Note: the PDK is modified. The flow below ran on ASAP7 with modified .lib files, in which the cells' delays, pin capacitances and power were randomly rescaled. The results are therefore not those of the original ASAP7. The other PDK files (.lef, .gds, wire RC) are unchanged.

$ cat config.mk
export PLATFORM = asap7
export DESIGN_NAME = alu_cmd_sequencer
export DESIGN_NICKNAME = d
export VERILOG_FILES = /design/src/rtl/alu_cmd_sequencer.sv
export SDC_FILE = /design/constraint.sdc
export NUM_CORES = 1
export LEC_CHECK = 0
export BC_NLDM_LIB_FILES = /design/modified/asap7sc7p5t_AO_RVT_FF_nldm_211120.lib /design/modified/asap7sc7p5t_INVBUF_RVT_FF_nldm_220122.lib /design/modified/asap7sc7p5t_OA_RVT_FF_nldm_211120.lib /design/modified/asap7sc7p5t_SIMPLE_RVT_FF_nldm_211120.lib /design/modified/asap7sc7p5t_SEQ_RVT_FF_nldm_220123.lib
export CAP_MARGIN = 20
export CORE_MARGIN = 2
export CORE_UTILIZATION = 61
export CORNER = BC
export DETAILED_ROUTE_END_ITERATION = 10
export DONT_BUFFER_PORTS = 1
export GPL_TIMING_DRIVEN = 0
export PLACE_DENSITY_LB_ADDON = 0.1
export SYNTH_ARGS = -nofsm -noshare
export SYNTH_HDL_FRONTEND = slang
export SYNTH_SLANG_ARGS = --single-unit
$ cat constraint.sdc
# times in ps, capacitances in fF
create_clock -name clk -period 231 [get_ports clk]
set_input_delay 46.2 -clock clk [delete_from_list [all_inputs] [get_ports clk]]
set_output_delay 46.2 -clock clk [all_outputs]
set_load 0.5 [all_outputs]
$ cat src/rtl/alu_cmd_sequencer.sv
// alu_cmd_sequencer: serialised register-to-register front end for the 4-bit ALU.
// Accepts packed instructions, drives the ALU, writes back and returns the result.
module alu_cmd_sequencer #(
  parameter int W = 4
) (
  input  logic         clk,
  input  logic         rst_n,
  input  logic         cmd_valid,
  output logic         cmd_ready,
  input  logic [8:0]   cmd_instr,
  output logic [2:0]   alu_op,
  output logic [W-1:0] alu_a,
  output logic [W-1:0] alu_b,
  input  logic [W-1:0] alu_out,
  output logic         res_valid,
  input  logic         res_ready,
  output logic [W-1:0] res_data,
  output logic [1:0]   res_rd,
  output logic         busy
);

  localparam logic [2:0] OP_NOP   = 3'b000;
  localparam logic [2:0] OP_LOADI = 3'b111;

  typedef enum logic [1:0] {
    IDLE,
    EXEC,
    WB,
    RESP
  } state_t;

  state_t state_q;
  state_t state_d;

  logic [2:0]   op_q;
  logic [1:0]   rd_q;
  logic [W-1:0] cap_q;
  logic [W-1:0] rf [4];

  logic [2:0] op;
  logic [1:0] rd;
  logic [1:0] rs1;
  logic [1:0] rs2;
  logic       accept;

  assign op     = cmd_instr[8:6];
  assign rd     = cmd_instr[5:4];
  assign rs1    = cmd_instr[3:2];
  assign rs2    = cmd_instr[1:0];
  assign accept = (state_q == IDLE) && cmd_valid;

  assign cmd_ready = (state_q == IDLE);
  assign busy      = (state_q != IDLE);
  assign res_valid = (state_q == RESP);

  always_comb begin
    state_d = state_q;
    unique case (state_q)
      IDLE: begin
        if (cmd_valid) begin
          state_d = (op == OP_LOADI) ? WB : EXEC;
        end
      end
      EXEC: state_d = (op_q == OP_NOP) ? IDLE : WB;
      WB:   state_d = RESP;
      RESP: begin
        if (res_ready) begin
          state_d = IDLE;
        end
      end
      default: state_d = IDLE;
    endcase
  end

  always_ff @(posedge clk or negedge rst_n) begin
    if (!rst_n) begin
      state_q  <= IDLE;
      op_q     <= '0;
      rd_q     <= '0;
      cap_q    <= '0;
      alu_op   <= '0;
      alu_a    <= '0;
      alu_b    <= '0;
      res_data <= '0;
      res_rd   <= '0;
      for (int i = 0; i < 4; i++) begin
        rf[i] <= '0;
      end
    end else begin
      state_q <= state_d;
      // ALU inputs are only non-zero for the single EXEC cycle
      alu_op  <= '0;
      alu_a   <= '0;
      alu_b   <= '0;
      if (accept) begin
        op_q <= op;
        rd_q <= rd;
        if (op == OP_LOADI) begin
          cap_q <= W'(cmd_instr[3:0]);
        end else begin
          alu_op <= op;
          alu_a  <= rf[rs1];
          alu_b  <= rf[rs2];
        end
      end
      if (state_q == EXEC) begin
        cap_q <= alu_out;
      end
      if (state_q == WB) begin
        rf[rd_q] <= cap_q;
        res_data <= cap_q;
        res_rd   <= rd_q;
      end
    end
  end

endmodule

$ cat asap7_excerpts/config.mk
# Excerpt of asap7/config.mk
# The design's config.mk overrides what is set with ?=.
export DONT_USE_CELLS          = *x1p*_ASAP7* *xp*_ASAP7*
export DONT_USE_CELLS          += SDF* ICG*
export PLACE_DENSITY ?= 0.60
export MIN_ROUTING_LAYER       ?= M2
export MIN_CLK_ROUTING_LAYER   ?= M4
export MAX_ROUTING_LAYER       ?= M7
$ cat asap7_excerpts/tech.lef
# Excerpt of asap7/lef/asap7_tech_1x_201209.lef
LAYER M2
  TYPE ROUTING ;
  DIRECTION HORIZONTAL ;
  WIDTH 0.018 ;
  PITCH 0.045 0.036 ;
END M2
LAYER M3
  TYPE ROUTING ;
  DIRECTION VERTICAL ;
  PITCH 0.036 ;
  WIDTH 0.018 ;
END M3
LAYER M4
  TYPE ROUTING ;
  DIRECTION HORIZONTAL ;
  PITCH 0.048 ;
  WIDTH 0.024 ;
END M4
LAYER M5
  TYPE ROUTING ;
  DIRECTION VERTICAL ;
  PITCH 0.048 ;
  WIDTH 0.024 ;
END M5
LAYER M6
  TYPE ROUTING ;
  DIRECTION HORIZONTAL ;
  PITCH 0.064 ;
  WIDTH 0.032 ;
END M6
LAYER M7
  TYPE ROUTING ;
  DIRECTION VERTICAL ;
  PITCH 0.064 ;
  WIDTH 0.032 ;
  TYPE ROUTING ;
  DIRECTION VERTICAL ;
END M7
# Excerpt of asap7/lef/asap7sc7p5t_28_R_1x_220121a.lef
SITE asap7sc7p5t
  CLASS CORE ;
  SIZE 0.054 BY 0.270 ;
END asap7sc7p5t
$ cat asap7_excerpts/setRC.tcl
# Excerpt of asap7/setRC.tcl
# kohm/um and fF/um, for estimates until the routed wires are extracted.
set_layer_rc -layer M2 -resistance 4.62311E-02 -capacitance 1.84542E-01
set_layer_rc -layer M3 -resistance 3.63251E-02 -capacitance 1.53955E-01
set_layer_rc -layer M4 -resistance 2.03083E-02 -capacitance 1.89434E-01
set_layer_rc -layer M5 -resistance 1.93005E-02 -capacitance 1.71593E-01
set_layer_rc -layer M6 -resistance 1.18619E-02 -capacitance 1.76146E-01
set_layer_rc -layer M7 -resistance 1.25311E-02 -capacitance 1.47030E-01
set_wire_rc -signal -resistance 3.23151E-02 -capacitance 1.73323E-01
set_wire_rc -clock -resistance 5.13971E-02 -capacitance 1.44549E-01
$ cat asap7_excerpts/modified/cells.lib
/* modified .lib (not the original values) */
/* Excerpt of the modified library that the flow read. It holds, for a selection of cell families,
   the type with the most total area after synthesis of the first run. Some cells of the worst setup
   path after layout of the first run are included. Delay tables are given for some arcs of that
   path, cut to the rows and columns near its slews and loads. The other tables are samples, cut to
   their first index points. All files have the units and conditions of the first. Everything else
   is left out. */
/* /design/modified/asap7sc7p5t_AO_RVT_FF_nldm_211120.lib (modified) */
library (asap7sc7p5t_AO_RVT_FF_nldm_211120) {
  delay_model : table_lookup;
  capacitive_load_unit (1,ff);
  leakage_power_unit : "1pW";
  time_unit : "1ps";
  voltage_unit : "1V";
  input_threshold_pct_fall : 50;
  input_threshold_pct_rise : 50;
  nom_voltage : 0.77;
  output_threshold_pct_fall : 50;
  output_threshold_pct_rise : 50;
  slew_lower_threshold_pct_fall : 10;
  slew_lower_threshold_pct_rise : 10;
  slew_upper_threshold_pct_fall : 90;
  slew_upper_threshold_pct_rise : 90;
  lu_table_template (delay_template_7x7_x1) {
    variable_1 : input_net_transition;
    variable_2 : total_output_net_capacitance;
  }
  cell (AOI21x1_ASAP7_75t_R) {
    area : 0.11664;
    leakage_power () {
      value : 93.7194;
    }
    pin (Y) {
      direction : output;
      function : "(!A1 * !B) + (!A2 * !B)";
      timing () {
        related_pin : "A1";
        timing_sense : negative_unate;
        timing_type : combinational;
        cell_rise (delay_template_7x7_x1) {
          index_1 ("5, 10");
          index_2 ("0.36, 0.72, 1.44");
          values ( \
            "7.16177, 8.40524, 10.7745", \
            "8.29002, 9.67238, 12.0827" \
          );
        }
      }
    }
    pin (A1) {
      direction : input;
      capacitance : 1.35137;
    }
    pin (A2) {
      direction : input;
      capacitance : 1.18785;
    }
    pin (B) {
      direction : input;
      capacitance : 1.35337;
    }
  }
}
/* /design/modified/asap7sc7p5t_INVBUF_RVT_FF_nldm_220122.lib (modified) */
library (asap7sc7p5t_INVBUF_RVT_FF_nldm_211120) {
  lu_table_template (delay_template_7x7_x1) {
    variable_1 : input_net_transition;
    variable_2 : total_output_net_capacitance;
  }
  power_lut_template (power_template_7x7_x1) {
    variable_1 : input_transition_time;
    variable_2 : total_output_net_capacitance;
  }
  cell (BUFx12_ASAP7_75t_R) {
    area : 0.23328;
    pin (Y) {
      direction : output;
      function : "A";
      timing () {
        related_pin : "A";
        timing_sense : positive_unate;
        timing_type : combinational;
        cell_fall (delay_template_7x7_x1) {
          index_1 ("20, 40");
          index_2 ("5.76, 11.52");
          values ( \
            "29.9532, 32.6681", \
            "38.0477, 40.8227" \
          );
        }
      }
    }
    pin (A) {
      direction : input;
      capacitance : 1.50993;
    }
  }
  cell (BUFx12f_ASAP7_75t_R) {
    area : 0.26244;
    pin (Y) {
      direction : output;
      function : "A";
      timing () {
        related_pin : "A";
        timing_sense : positive_unate;
        timing_type : combinational;
        cell_fall (delay_template_7x7_x1) {
          index_1 ("10, 20, 40");
          index_2 ("5.76, 11.52, 23.04");
          values ( \
            "18.5654, 20.908, 24.8432", \
            "22.5987, 24.9594, 28.9179", \
            "28.4406, 30.9222, 35.0118" \
          );
        }
      }
    }
    pin (A) {
      direction : input;
      capacitance : 2.93998;
    }
  }
  cell (BUFx6f_ASAP7_75t_R) {
    area : 0.1458;
    leakage_power () {
      value : 247.883;
    }
    pin (Y) {
      direction : output;
      function : "A";
    }
    pin (A) {
      direction : input;
      capacitance : 1.50647;
    }
  }
  cell (INVx1_ASAP7_75t_R) {
    area : 0.04374;
    leakage_power () {
      value : 34.247;
    }
    pin (Y) {
      direction : output;
      function : "!A";
      timing () {
        related_pin : "A";
        timing_sense : negative_unate;
        timing_type : combinational;
        cell_fall (delay_template_7x7_x1) {
          index_1 ("5, 10, 20");
          index_2 ("0.72, 1.44");
          values ( \
            "4.41195, 5.99606", \
            "5.5558, 7.46051", \
            "6.99492, 9.55059" \
          );
        }
      }
      internal_power () {
        related_pin : "A";
        rise_power (power_template_7x7_x1) {
          index_1 ("5, 10");
          index_2 ("0.72, 1.44");
          values ( \
            "0.224804, 0.231528", \
            "0.216448, 0.220494" \
          );
        }
      }
    }
    pin (A) {
      direction : input;
      capacitance : 0.793111;
    }
  }
}
/* /design/modified/asap7sc7p5t_OA_RVT_FF_nldm_211120.lib (modified) */
library (asap7sc7p5t_OA_RVT_FF_nldm_211120) {
  lu_table_template (delay_template_7x7_x1) {
    variable_1 : input_net_transition;
    variable_2 : total_output_net_capacitance;
  }
  power_lut_template (power_template_7x7_x1) {
    variable_1 : input_transition_time;
    variable_2 : total_output_net_capacitance;
  }
  cell (OA21x2_ASAP7_75t_R) {
    area : 0.10206;
    leakage_power () {
      value : 112.473;
    }
    pin (Y) {
      direction : output;
      function : "(A1 * B) + (A2 * B)";
      timing () {
        related_pin : "A1";
        timing_sense : positive_unate;
        timing_type : combinational;
        cell_rise (delay_template_7x7_x1) {
          index_1 ("5, 10, 20");
          index_2 ("1.44, 2.88, 5.76");
          values ( \
            "13.5709, 15.7666, 19.5278", \
            "14.839, 17.0352, 20.7934", \
            "17.2702, 19.4438, 23.1944" \
          );
        }
      }
      internal_power () {
        related_pin : "B";
        when : "(!A1 * A2)";
        rise_power (power_template_7x7_x1) {
          index_1 ("5, 10");
          index_2 ("1.44, 2.88");
          values ( \
            "0.269742, 0.282225", \
            "0.262412, 0.274067" \
          );
        }
      }
    }
    pin (A1) {
      direction : input;
      capacitance : 0.643091;
    }
    pin (A2) {
      direction : input;
      capacitance : 0.67443;
    }
    pin (B) {
      direction : input;
      capacitance : 0.661774;
    }
  }
}
/* /design/modified/asap7sc7p5t_SIMPLE_RVT_FF_nldm_211120.lib (modified) */
library (asap7sc7p5t_SIMPLE_RVT_FF_nldm_250407) {
  lu_table_template (delay_template_7x7) {
    variable_1 : input_net_transition;
    variable_2 : total_output_net_capacitance;
  }
  cell (AND5x1_ASAP7_75t_R) {
    area : 0.11664;
    cell_leakage_power : 71.6895;
    leakage_power () {
      value : 71.6895;
    }
    pin (Y) {
      direction : output;
      function : "(A * B * C * D * E)";
      timing () {
        related_pin : "A";
        timing_sense : positive_unate;
        timing_type : combinational;
        cell_rise (delay_template_7x7) {
          index_1 ("5, 10, 20");
          index_2 ("5.76, 11.52");
          values ( \
            "36.3678, 51.3449", \
            "37.4504, 52.4168", \
            "39.8198, 54.8008" \
          );
        }
      }
    }
    pin (A) {
      direction : input;
      capacitance : 0.792093;
    }
    pin (B) {
      direction : input;
      capacitance : 0.729455;
    }
    pin (C) {
      direction : input;
      capacitance : 0.727476;
    }
    pin (D) {
      direction : input;
      capacitance : 0.727026;
    }
    pin (E) {
      direction : input;
      capacitance : 0.784567;
    }
  }
  cell (NAND2x1_ASAP7_75t_R) {
    area : 0.08748;
    cell_leakage_power : 98.5808;
    leakage_power () {
      value : 98.5808;
    }
    pin (Y) {
      direction : output;
      function : "(!A) + (!B)";
    }
    pin (A) {
      direction : input;
      capacitance : 1.21925;
    }
    pin (B) {
      direction : input;
      capacitance : 1.22102;
    }
  }
  cell (NAND2x2_ASAP7_75t_R) {
    area : 0.1458;
    pin (Y) {
      direction : output;
      function : "(!A) + (!B)";
      timing () {
        related_pin : "B";
        timing_sense : negative_unate;
        timing_type : combinational;
        cell_rise (delay_template_7x7) {
          index_1 ("5, 10");
          index_2 ("1.44, 2.88, 5.76");
          values ( \
            "7.80134, 10.3843, 15.2927", \
            "9.74525, 12.3515, 17.2833" \
          );
        }
      }
    }
    pin (A) {
      direction : input;
      capacitance : 2.37197;
    }
    pin (B) {
      direction : input;
      capacitance : 2.51059;
    }
  }
  cell (NOR2x1_ASAP7_75t_R) {
    area : 0.08748;
    cell_leakage_power : 44.9554;
    leakage_power () {
      value : 44.9554;
    }
    pin (Y) {
      direction : output;
      function : "(!A * !B)";
      timing () {
        related_pin : "A";
        timing_sense : negative_unate;
        timing_type : combinational;
        cell_rise (delay_template_7x7) {
          index_1 ("5, 10, 20");
          index_2 ("0.72, 1.44");
          values ( \
            "8.51189, 10.8817", \
            "10.0408, 12.4863", \
            "12.0106, 14.9263" \
          );
        }
      }
    }
    pin (A) {
      direction : input;
      capacitance : 1.35091;
    }
    pin (B) {
      direction : input;
      capacitance : 1.3692;
    }
  }
  cell (OR5x1_ASAP7_75t_R) {
    area : 0.11664;
    cell_leakage_power : 102.853;
    leakage_power () {
      value : 102.853;
    }
    pin (Y) {
      direction : output;
      function : "(A) + (B) + (C) + (D) + (E)";
      timing () {
        related_pin : "A";
        timing_sense : positive_unate;
        timing_type : combinational;
        cell_rise (delay_template_7x7) {
          index_1 ("5, 10");
          index_2 ("0.72, 1.44, 2.88");
          values ( \
            "9.11073, 10.7385, 13.6924", \
            "10.2652, 11.8928, 14.8538" \
          );
        }
      }
    }
    pin (A) {
      direction : input;
      capacitance : 0.573013;
    }
    pin (B) {
      direction : input;
      capacitance : 0.527703;
    }
    pin (C) {
      direction : input;
      capacitance : 0.525679;
    }
    pin (D) {
      direction : input;
      capacitance : 0.526089;
    }
    pin (E) {
      direction : input;
      capacitance : 0.567265;
    }
  }
  cell (TIEHIx1_ASAP7_75t_R) {
    area : 0.04374;
    cell_leakage_power : 1.53943;
    leakage_power () {
      value : 1.53943;
    }
    pin (H) {
      direction : output;
      function : "1";
    }
  }
}
/* /design/modified/asap7sc7p5t_SEQ_RVT_FF_nldm_220123.lib (modified) */
library (asap7sc7p5t_SEQ_RVT_FF_nldm_220123) {
  lu_table_template (delay_template_7x7) {
    variable_1 : input_net_transition;
    variable_2 : total_output_net_capacitance;
  }
  power_lut_template (passive_power_template_7x1) {
    variable_1 : input_transition_time;
  }
  cell (DFFASRHQNx1_ASAP7_75t_R) {
    area : 0.37908;
    leakage_power () {
      value : 339.394;
    }
    pin (QN) {
      direction : output;
      function : "IQN";
      timing () {
        related_pin : "CLK";
        timing_sense : non_unate;
        timing_type : rising_edge;
        cell_fall (delay_template_7x7) {
          index_1 ("40, 80, 160");
          index_2 ("0.72, 1.44, 2.88");
          values ( \
            "43.2066, 46.9639, 53.0272", \
            "48.4991, 52.2517, 58.3186", \
            "55.4466, 59.1804, 65.2313" \
          );
        }
      }
    }
    pin (CLK) {
      direction : input;
      capacitance : 0.709444;
      internal_power () {
        when : "(!D * !RESETN * !SETN * !QN)";
        rise_power (passive_power_template_7x1) {
          index_1 ("5, 10, 20");
          values ( \
            "0.42147, 0.415372, 0.409465" \
          );
        }
      }
    }
    pin (D) {
      direction : input;
      capacitance : 0.879035;
    }
    pin (RESETN) {
      direction : input;
      capacitance : 1.1321;
    }
    pin (SETN) {
      direction : input;
      capacitance : 1.64189;
    }
    ff (IQN,IQNN) {
      clear : "!SETN";
      clocked_on : "CLK";
      next_state : "!D";
      preset : "!RESETN";
    }
  }
}
Results with the modified .lib:
The excerpt's cells in the synthesized netlist of the first run.
Cells by type: DFFASRHQNx1 (count 44, area of all instances 16.680 µm²); OA21x2 (count 20, area of all instances 2.041 µm²); INVx1 (count 44, area of all instances 1.925 µm²); AOI21x1 (count 16, area of all instances 1.866 µm²); NAND2x1 (count 20, area of all instances 1.750 µm²); AND5x1 (count 13, area of all instances 1.516 µm²); BUFx6f (count 6, area of all instances 0.875 µm²); OR5x1 (count 4, area of all instances 0.467 µm²); NOR2x1 (count 4, area of all instances 0.350 µm²); BUFx12f (count 1, area of all instances 0.262 µm²); TIEHIx1 (count 1, area of all instances 0.044 µm²); types not in the excerpt (20) (count 64, area of all instances 7.100 µm²); total (count 237, area of all instances 34.875 µm²).

Worst setup path after layout of the first run, arc by arc. Extracted parasitics: loads include the wires, and delays are computed at the effective capacitance, not at the whole load.

Path type: register to output. Clock arrival at the launching flip-flop: 62.0 ps.

Arc by arc: DFFASRHQNx1 (arc CLK to QN, edge in and out rise to fall, wire delay to the input 0.0 ps, slew at the input 50.5 ps, load capacitance 2.46 fF, cell delay 52.6 ps, output arrival 114.5 ps); BUFx12 (arc A to Y, edge in and out fall to fall, wire delay to the input 0.2 ps, slew at the input 24.2 ps, load capacitance 6.44 fF, cell delay 31.8 ps, output arrival 146.6 ps); BUFx12f (arc A to Y, edge in and out fall to fall, wire delay to the input 0.5 ps, slew at the input 12.3 ps, load capacitance 3.42 fF, cell delay 18.5 ps, output arrival 165.5 ps); NAND2x2 (arc B to Y, edge in and out fall to rise, wire delay to the input 0.1 ps, slew at the input 7.1 ps, load capacitance 1.74 fF, cell delay 9.1 ps, output arrival 174.7 ps); INVx1 (arc A to Y, edge in and out rise to fall, wire delay to the input 0.2 ps, slew at the input 16.0 ps, load capacitance 0.77 fF, cell delay 6.5 ps, output arrival 181.4 ps).

Data arrival time: 181.5 ps. Data required time: 184.8 ps. Slack: 3.3 ps.

Results with the modified .lib:
==> results of run 1 <==
worst max path at each step:
stage	from	to	slack, ps	depth (start not counted)
after floorplan	state_q[0]	cmd_ready	58	4
after global placement	state_q[0]	cmd_ready	49	4
after detailed placement	state_q[0]	cmd_ready	48	4
after CTS	state_q[1]	cmd_ready	1	4
after global routing	state_q[0]	cmd_ready	-5	4
final	state_q[0]	cmd_ready	3	4
power by group through the flow:
stage          combinational [uW]  clock (uW)  sequential, uW
6_report                      784         238             680
4_1_cts                       785         238             677
5_1_grt                       816         249             688
3_5_place_dp                  671           0             691
2_1_floorplan                 619           0             674
3_3_place_gp                  664           0             690
layout make-up:
type	instances	area, um^2	share of cell area
buffer	16	2.06	0.0495
tie	44	1.92	0.0463
timing repair buffer	30	2.27	0.0547
tap	54	1.57	0.0379
clock buffer	7	0.787	0.0189
sequential	44	16.7	0.401
clock inverter	1	0.0729	0.00175
multi-input combinational	130	14.2	0.341
inverter	45	2.00	0.0481
sequential cells by signal, summed over array words and instances (netlist names):
signal and cells:
alu_a 4, alu_op 3, op_q 3, res_rd 2, rf 16, state_q 2
rd_q 2, res_data 4, cap_q 4, alu_b 4
repair_timing:
| item | in CTS | in global routing |
|---|---|---|
| gates resized for setup | 6 | 0 |
| endpoints found under the setup margin | 3 | 2 |
| hold buffers | 19 | 5 |
| setup buffers | 5 | 1 |
| gates cloned | 0 | 0 |
| hold endpoints to repair | 58 | 11 |
metrics by stage:
step	hold WS, ps	setup TNS (ps)
CTS	0.541	0
global placement	32.3	0
finish	7.23	0
detailed placement	31.5	0
global route	4.98	-9.46
floorplan	30.0	0
worst max-delay path: stages (launching register included):
cell and delay [ps]:
DFFASRHQNx1_ASAP7_75t_R 53, BUFx12_ASAP7_75t_R 32, BUFx12f_ASAP7_75t_R 19, NAND2x2_ASAP7_75t_R 9, INVx1_ASAP7_75t_R 7
kinds of logic (layout without fill, tap and decap cells):
group / after synthesis / in the layout / share of synthesized area
flip-flops: 44 / 44 / 0.478
buffers and inverters: 62 / 99 / 0.115
AND/OR/NAND/NOR: 57 / 57 / 0.176
other: 1 / 44 / 0.00125
AO/OA/AOI/OAI: 73 / 73 / 0.230
routing by layer:
metal	up-vias	track usage	routed length (um)
M6	0	0	0
M5	0	0.0258	33
M1	926	-	-
M7	-	0	0
M3	197	0.127	346
M4	33	0.0251	86
M2	1348	0.134	233
layout by cell type (no fill, tap or decap), types with 2 or more instances in the layout:
cell type	n
AOI21x1_ASAP7_75t_R	16
AO21x1_ASAP7_75t_R	12
AO32x1_ASAP7_75t_R	3
BUFx6f_ASAP7_75t_R	6
DFFASRHQNx1_ASAP7_75t_R	44
OA21x2_ASAP7_75t_R	20
AND2x2_ASAP7_75t_R	3
BUFx4f_ASAP7_75t_R	2
AND2x4_ASAP7_75t_R	2
OR4x1_ASAP7_75t_R	3
AND5x1_ASAP7_75t_R	13
INVx3_ASAP7_75t_R	2
BUFx2_ASAP7_75t_R	34
NOR2x1_ASAP7_75t_R	4
OA22x2_ASAP7_75t_R	4
TIEHIx1_ASAP7_75t_R	44
OA211x2_ASAP7_75t_R	16
AND4x1_ASAP7_75t_R	2
BUFx3_ASAP7_75t_R	7
INVx1_ASAP7_75t_R	44
OR5x1_ASAP7_75t_R	4
NAND2x1_ASAP7_75t_R	19
==> run metrics, run 1 <==
outcome=complete, no violations; fraction of power consumed by sequential logic=0.399; starting utilization of the core area=0.637; count of maximum capacitance violations=0; die boundary width=roughly 12 um; weighted congestion reported at the end of routability-driven placement=about 0.58; Post-synth ARST share=1.00; maximum net fanout on the critical path=4; number of synthesized register bits=44; final setup violation count=0; arrival time worst endpoint=between 150 and 200 ps; mean instance size in the synthesized netlist=roughly 0.15 um^2; Cell Rows=27; Lkg Pwr=around 0.025 uW; largest net degree at the start of global routing=between 40 and 50; diodes inserted=0; min setup slack post-route=approximately 3.3 ps; share of total power in combinational logic=0.461; endpoint of the worst-slack reg-to-reg timing path=cap_q[2]; clock root buffer master=BUFx2_ASAP7_75t_R; nets=between 300 and 400; sequential cell area fraction in the yosys report=0.478; deepest clock path buffer count=2; fraction of layout instances using a drive strength above 1=0.328; relative max-transition margin=0.175; total power divided by cell area=between 40,000 and 50,000 mW/mm^2; floorplan die height=about 12 um; I/O pin cnt=37; number of different library cells in the post-synthesis netlist=31; core footprint=54.7 um^2; Sw Pwr=617 uW; hold_sp=cmd_valid; r2r setup slk=~19 ps; initial drt markers=65; worst min-delay path class=input port to flip-flop; post-synth top area share=0.478; cell total after placement=approximately 330; Util after Layout=0.759; post-detailed-routing wire length=700 um; final standard cell area without fillers=41.6 um^2; maximum level of the CTS H-tree=2; global-route congestion overflow total=0; wire length of the first global-routing pass=~1100 um; kind of critical path=flip-flop to output port; number of vias after detailed routing=2,504; final cell count without fillers=between 300 and 400; filler cell count=between 200 and 300; max-slew violation count=0; vias per std cell=between 6 and 7; port buffer count=0; TritonCTS clock tree=built; total routing usage reported by global routing=0.0638; maximum vdd ir drop=between 10 and 15 mV; internal power=between 1000 and 1500 uW; area of the die=about 130 um^2; number of buffers inserted during clock tree synthesis=5; 1st-pass router iterations=4; vias in the first global route=around 2,300; category of the worst setup path launch point=flip-flop; number of warnings reported in the yosys synthesis log=1; power after layout=between 1500 and 2000 uW; Routed Antenna Nets=0; R2R Path Start=state_q[0]; reg2reg path depth=7; library cell occupying the most area in the post-synthesis netlist=DFFASRHQNx1_ASAP7_75t_R; clock tree skew after final layout=approximately 6.3 ps; final worst path period need=~230 ps; share of power burned in the clock network=0.140; minimum setup slack after placement=just under 50 ps; slew at the pin closest to its max-slew limit=264 ps; number of cells on the worst hold path=3; clock transition at the register clock pins on the worst setup and hold paths after CTS=51 ps; post-detailed-placement cell area=~38 um^2; Sw Ratio=0.362; number of cells produced by synthesis=roughly 240; Top FF cell, synth=DFFASRHQNx1_ASAP7_75t_R; Hold Path End=state_q[1]; number of sinks on the clock net=44; per-cell routed wire length=about 1.9 um; mapped cell area=34.9 um^2; clock latency on the worst-skew pair=62 ps; number of hold violations in the final report=0; RSZ-0062 raised after global routing=true; post-DP HPWL=~520 um; final critical-path share of the clock period=0.986; top area cells in the synthesized netlist=DFFASRHQNx1_ASAP7_75t_R (48%), OA21x2_ASAP7_75t_R (5.9%), INVx1_ASAP7_75t_R (5.5%); fmax=about 4400 MHz; Worst setup EP type=output port; most numerous cell types in the synthesized netlist=DFFASRHQNx1_ASAP7_75t_R (44), INVx1_ASAP7_75t_R (44), NAND2x1_ASAP7_75t_R (20), OA21x2_ASAP7_75t_R (20); post-detailed-route DRC marker count=0; required time of the critical path=185 ps; relative area change from synthesis to final layout=19.1%
(Power assumes the default switching activity.)
==> run 2, diff against run 1 <==
Settings changed: CORE_UTILIZATION 61 to 57.
Clock period 231 ps to 183 ps, I/O delays scaled along.
Results with the modified .lib:
==> run metrics, run 2 (synthesis results as in run 1) <==
I/O pin cnt=37; TritonCTS clock tree=built; per-cell routed wire length=1.94 um; internal power=between 1000 and 1500 uW; deepest clock path buffer count=2; clock transition at the register clock pins on the worst setup and hold paths after CTS=~52 ps; number of hold violations in the final report=0; post-detailed-routing wire length=747 um; total routing usage reported by global routing=0.0649; die boundary width=11.8 um; nets=345; share of total power in combinational logic=0.488; min setup slack post-route=-34.8 ps; port buffer count=0; count of maximum capacitance violations=0; fraction of power consumed by sequential logic=0.398; Sw Ratio=0.370; fmax=approximately 4600 MHz; Sw Pwr=799 uW; relative area change from synthesis to final layout=23.5%; weighted congestion reported at the end of routability-driven placement=0.569; share of power burned in the clock network=0.114; diodes inserted=0; maximum level of the CTS H-tree=2; final cell count without fillers=a little under 400; Max stage delay cell, worst path=DFFASRHQNx1_ASAP7_75t_R; maximum vdd ir drop=between 15 and 20 mV; Critical Path Max Stage Delay=around 53 ps; maximum net fanout on the critical path=10; clock latency on the worst-skew pair=between 60 and 70 ps; initial drt markers=between 100 and 150; post-detailed-route DRC marker count=0; wire length of the first global-routing pass=~1200 um; commonest non-fill, non-tap cells in the layout=INVx1_ASAP7_75t_R (44), DFFASRHQNx1_ASAP7_75t_R (44), TIEHIx1_ASAP7_75t_R (44), BUFx2_ASAP7_75t_R (40), OA21x2_ASAP7_75t_R (20); core footprint=between 50 and 60 um^2; area of the die=140 um^2; arrival time worst endpoint=181 ps; worst min-delay path class=input port to flip-flop; max-slew violation count=0; floorplan die height=roughly 12 um; cell total after placement=about 340; number of sinks on the clock net=44; Lkg Pwr=around 0.026 uW; largest register by flop count=rf; total power divided by cell area=about 50,000 mW/mm^2; fraction of layout instances using a drive strength above 1=0.359; r2r setup slk=-24 ps; Worst setup EP type=output port; required time of the critical path=~150 ps; CP Cell Sequence=BUFx12 > BUFx6f > NOR2x1; relative max-transition margin=0.177; vias in the first global route=approximately 2,300; final worst hold slack=approximately 2.8 ps; clock root buffer master=BUFx2_ASAP7_75t_R; outcome=finished, violations left; 1st-pass router iterations=4; launching element of the worst setup path=state_q[0]; largest net degree at the start of global routing=45; RSZ-0062 raised after global routing=true; clock tree skew after final layout=approximately 7.4 ps; Cell Rows=28; final critical-path share of the clock period=1.19; number of buffers inserted during clock tree synthesis=5; starting utilization of the core area=0.597; post-DP HPWL=between 500 and 600 um; failing checks=setup timing; hold_sp=alu_out[0]; R2R Path Start=state_q[0]; Routed Antenna Nets=0; number of vias after detailed routing=around 2,600; slew at the pin closest to its max-slew limit=about 260 ps; Largest register FFs=16; kind of critical path=flip-flop to output port; vias per std cell=between 6 and 7; final worst path period need=around 220 ps; global-route congestion overflow total=0; category of the worst setup path launch point=flip-flop; final setup violation count=42
==> run 2: cell count changes in the layout (fill, tap and decap cells not counted), sizes merged <==
cell and delta:
BUF +11, INV +1
==> run 2: area by class of cell <==
| cell class | count | area [um^2] |
|---|---|---|
| timing repair buffer | 42 | 3.46 |
| tie | 44 | 1.92 |
| clock inverter | 2 | 0.146 |
| sequential | 44 | 16.7 |
| clock buffer | 6 | 0.510 |
| multi-input combinational | 130 | 14.3 |
| tap | 56 | 1.63 |
| inverter | 45 | 2.01 |
| buffer | 16 | 2.45 |
| fill | 307 | 15.3 |
==> run 2: metal layers <==
| metal | vias up | wire length (um) | GRT usage |
|---|---|---|---|
| M4 | 35 | 92 | 0.0254 |
| M3 | 185 | 369 | 0.138 |
| M5 | 0 | 32 | 0.0199 |
| M1 | 950 | - | - |
| M2 | 1384 | 252 | 0.133 |
| M7 | - | 0 | 0 |
| M6 | 0 | 0 | 0 |
==> run 2: final timing paths <==
path                             end  depth (start not counted)
min in group asynchronous   alu_a[1]                          1
max                        res_valid                          3
min                         cap_q[0]                          3
min reg2reg                   rf[13]                          1
max in group asynchronous      rf[7]                          1
max reg2reg                 alu_b[1]                          7
==> run 2: power groups by stage <==
stage / combinational (uW) / sequential [uW] / clock, uW
detailed placement: 849 / 872 / 0
global route: 1090 / 869 / 256
floorplan: 781 / 851 / 0
finish: 1060 / 860 / 245
CTS: 989 / 855 / 246
global placement: 842 / 870 / 0
==> run 2: through the flow <==
stage | utilization | setup WS (ps) | total power, uW | instance area [um^2] | setup TNS (ps)
after floorplan | - | 18.6 | 1630 | 36.8 | 0
after detailed placement | 0.658 | 8.39 | 1720 | 38.4 | 0
after global placement | 0.658 | 9.05 | 1710 | 38.4 | 0
final | 0.738 | -34.8 | 2160 | 43.1 | -496
after CTS | 0.716 | -34.5 | 2090 | 41.8 | -303
after global routing | 0.738 | -40.9 | 2220 | 43.1 | -675
==> run 2: worst max-delay path: cells and delay by family, from the launching register on <==
kind          cells  cell delay (ps)
buf+inv           2               55
flops             1               53
simple gates      1               12
==> run 2: repair_timing <==
item                       in CTS  in global routing
cloned                          0                  1
pin swaps                       2                  3
setup buffers                   5                  6
resized for setup              11                 14
hold endpoints to repair       66                  8
setup endpoints to repair       3                 35
hold buffers                   25                  6
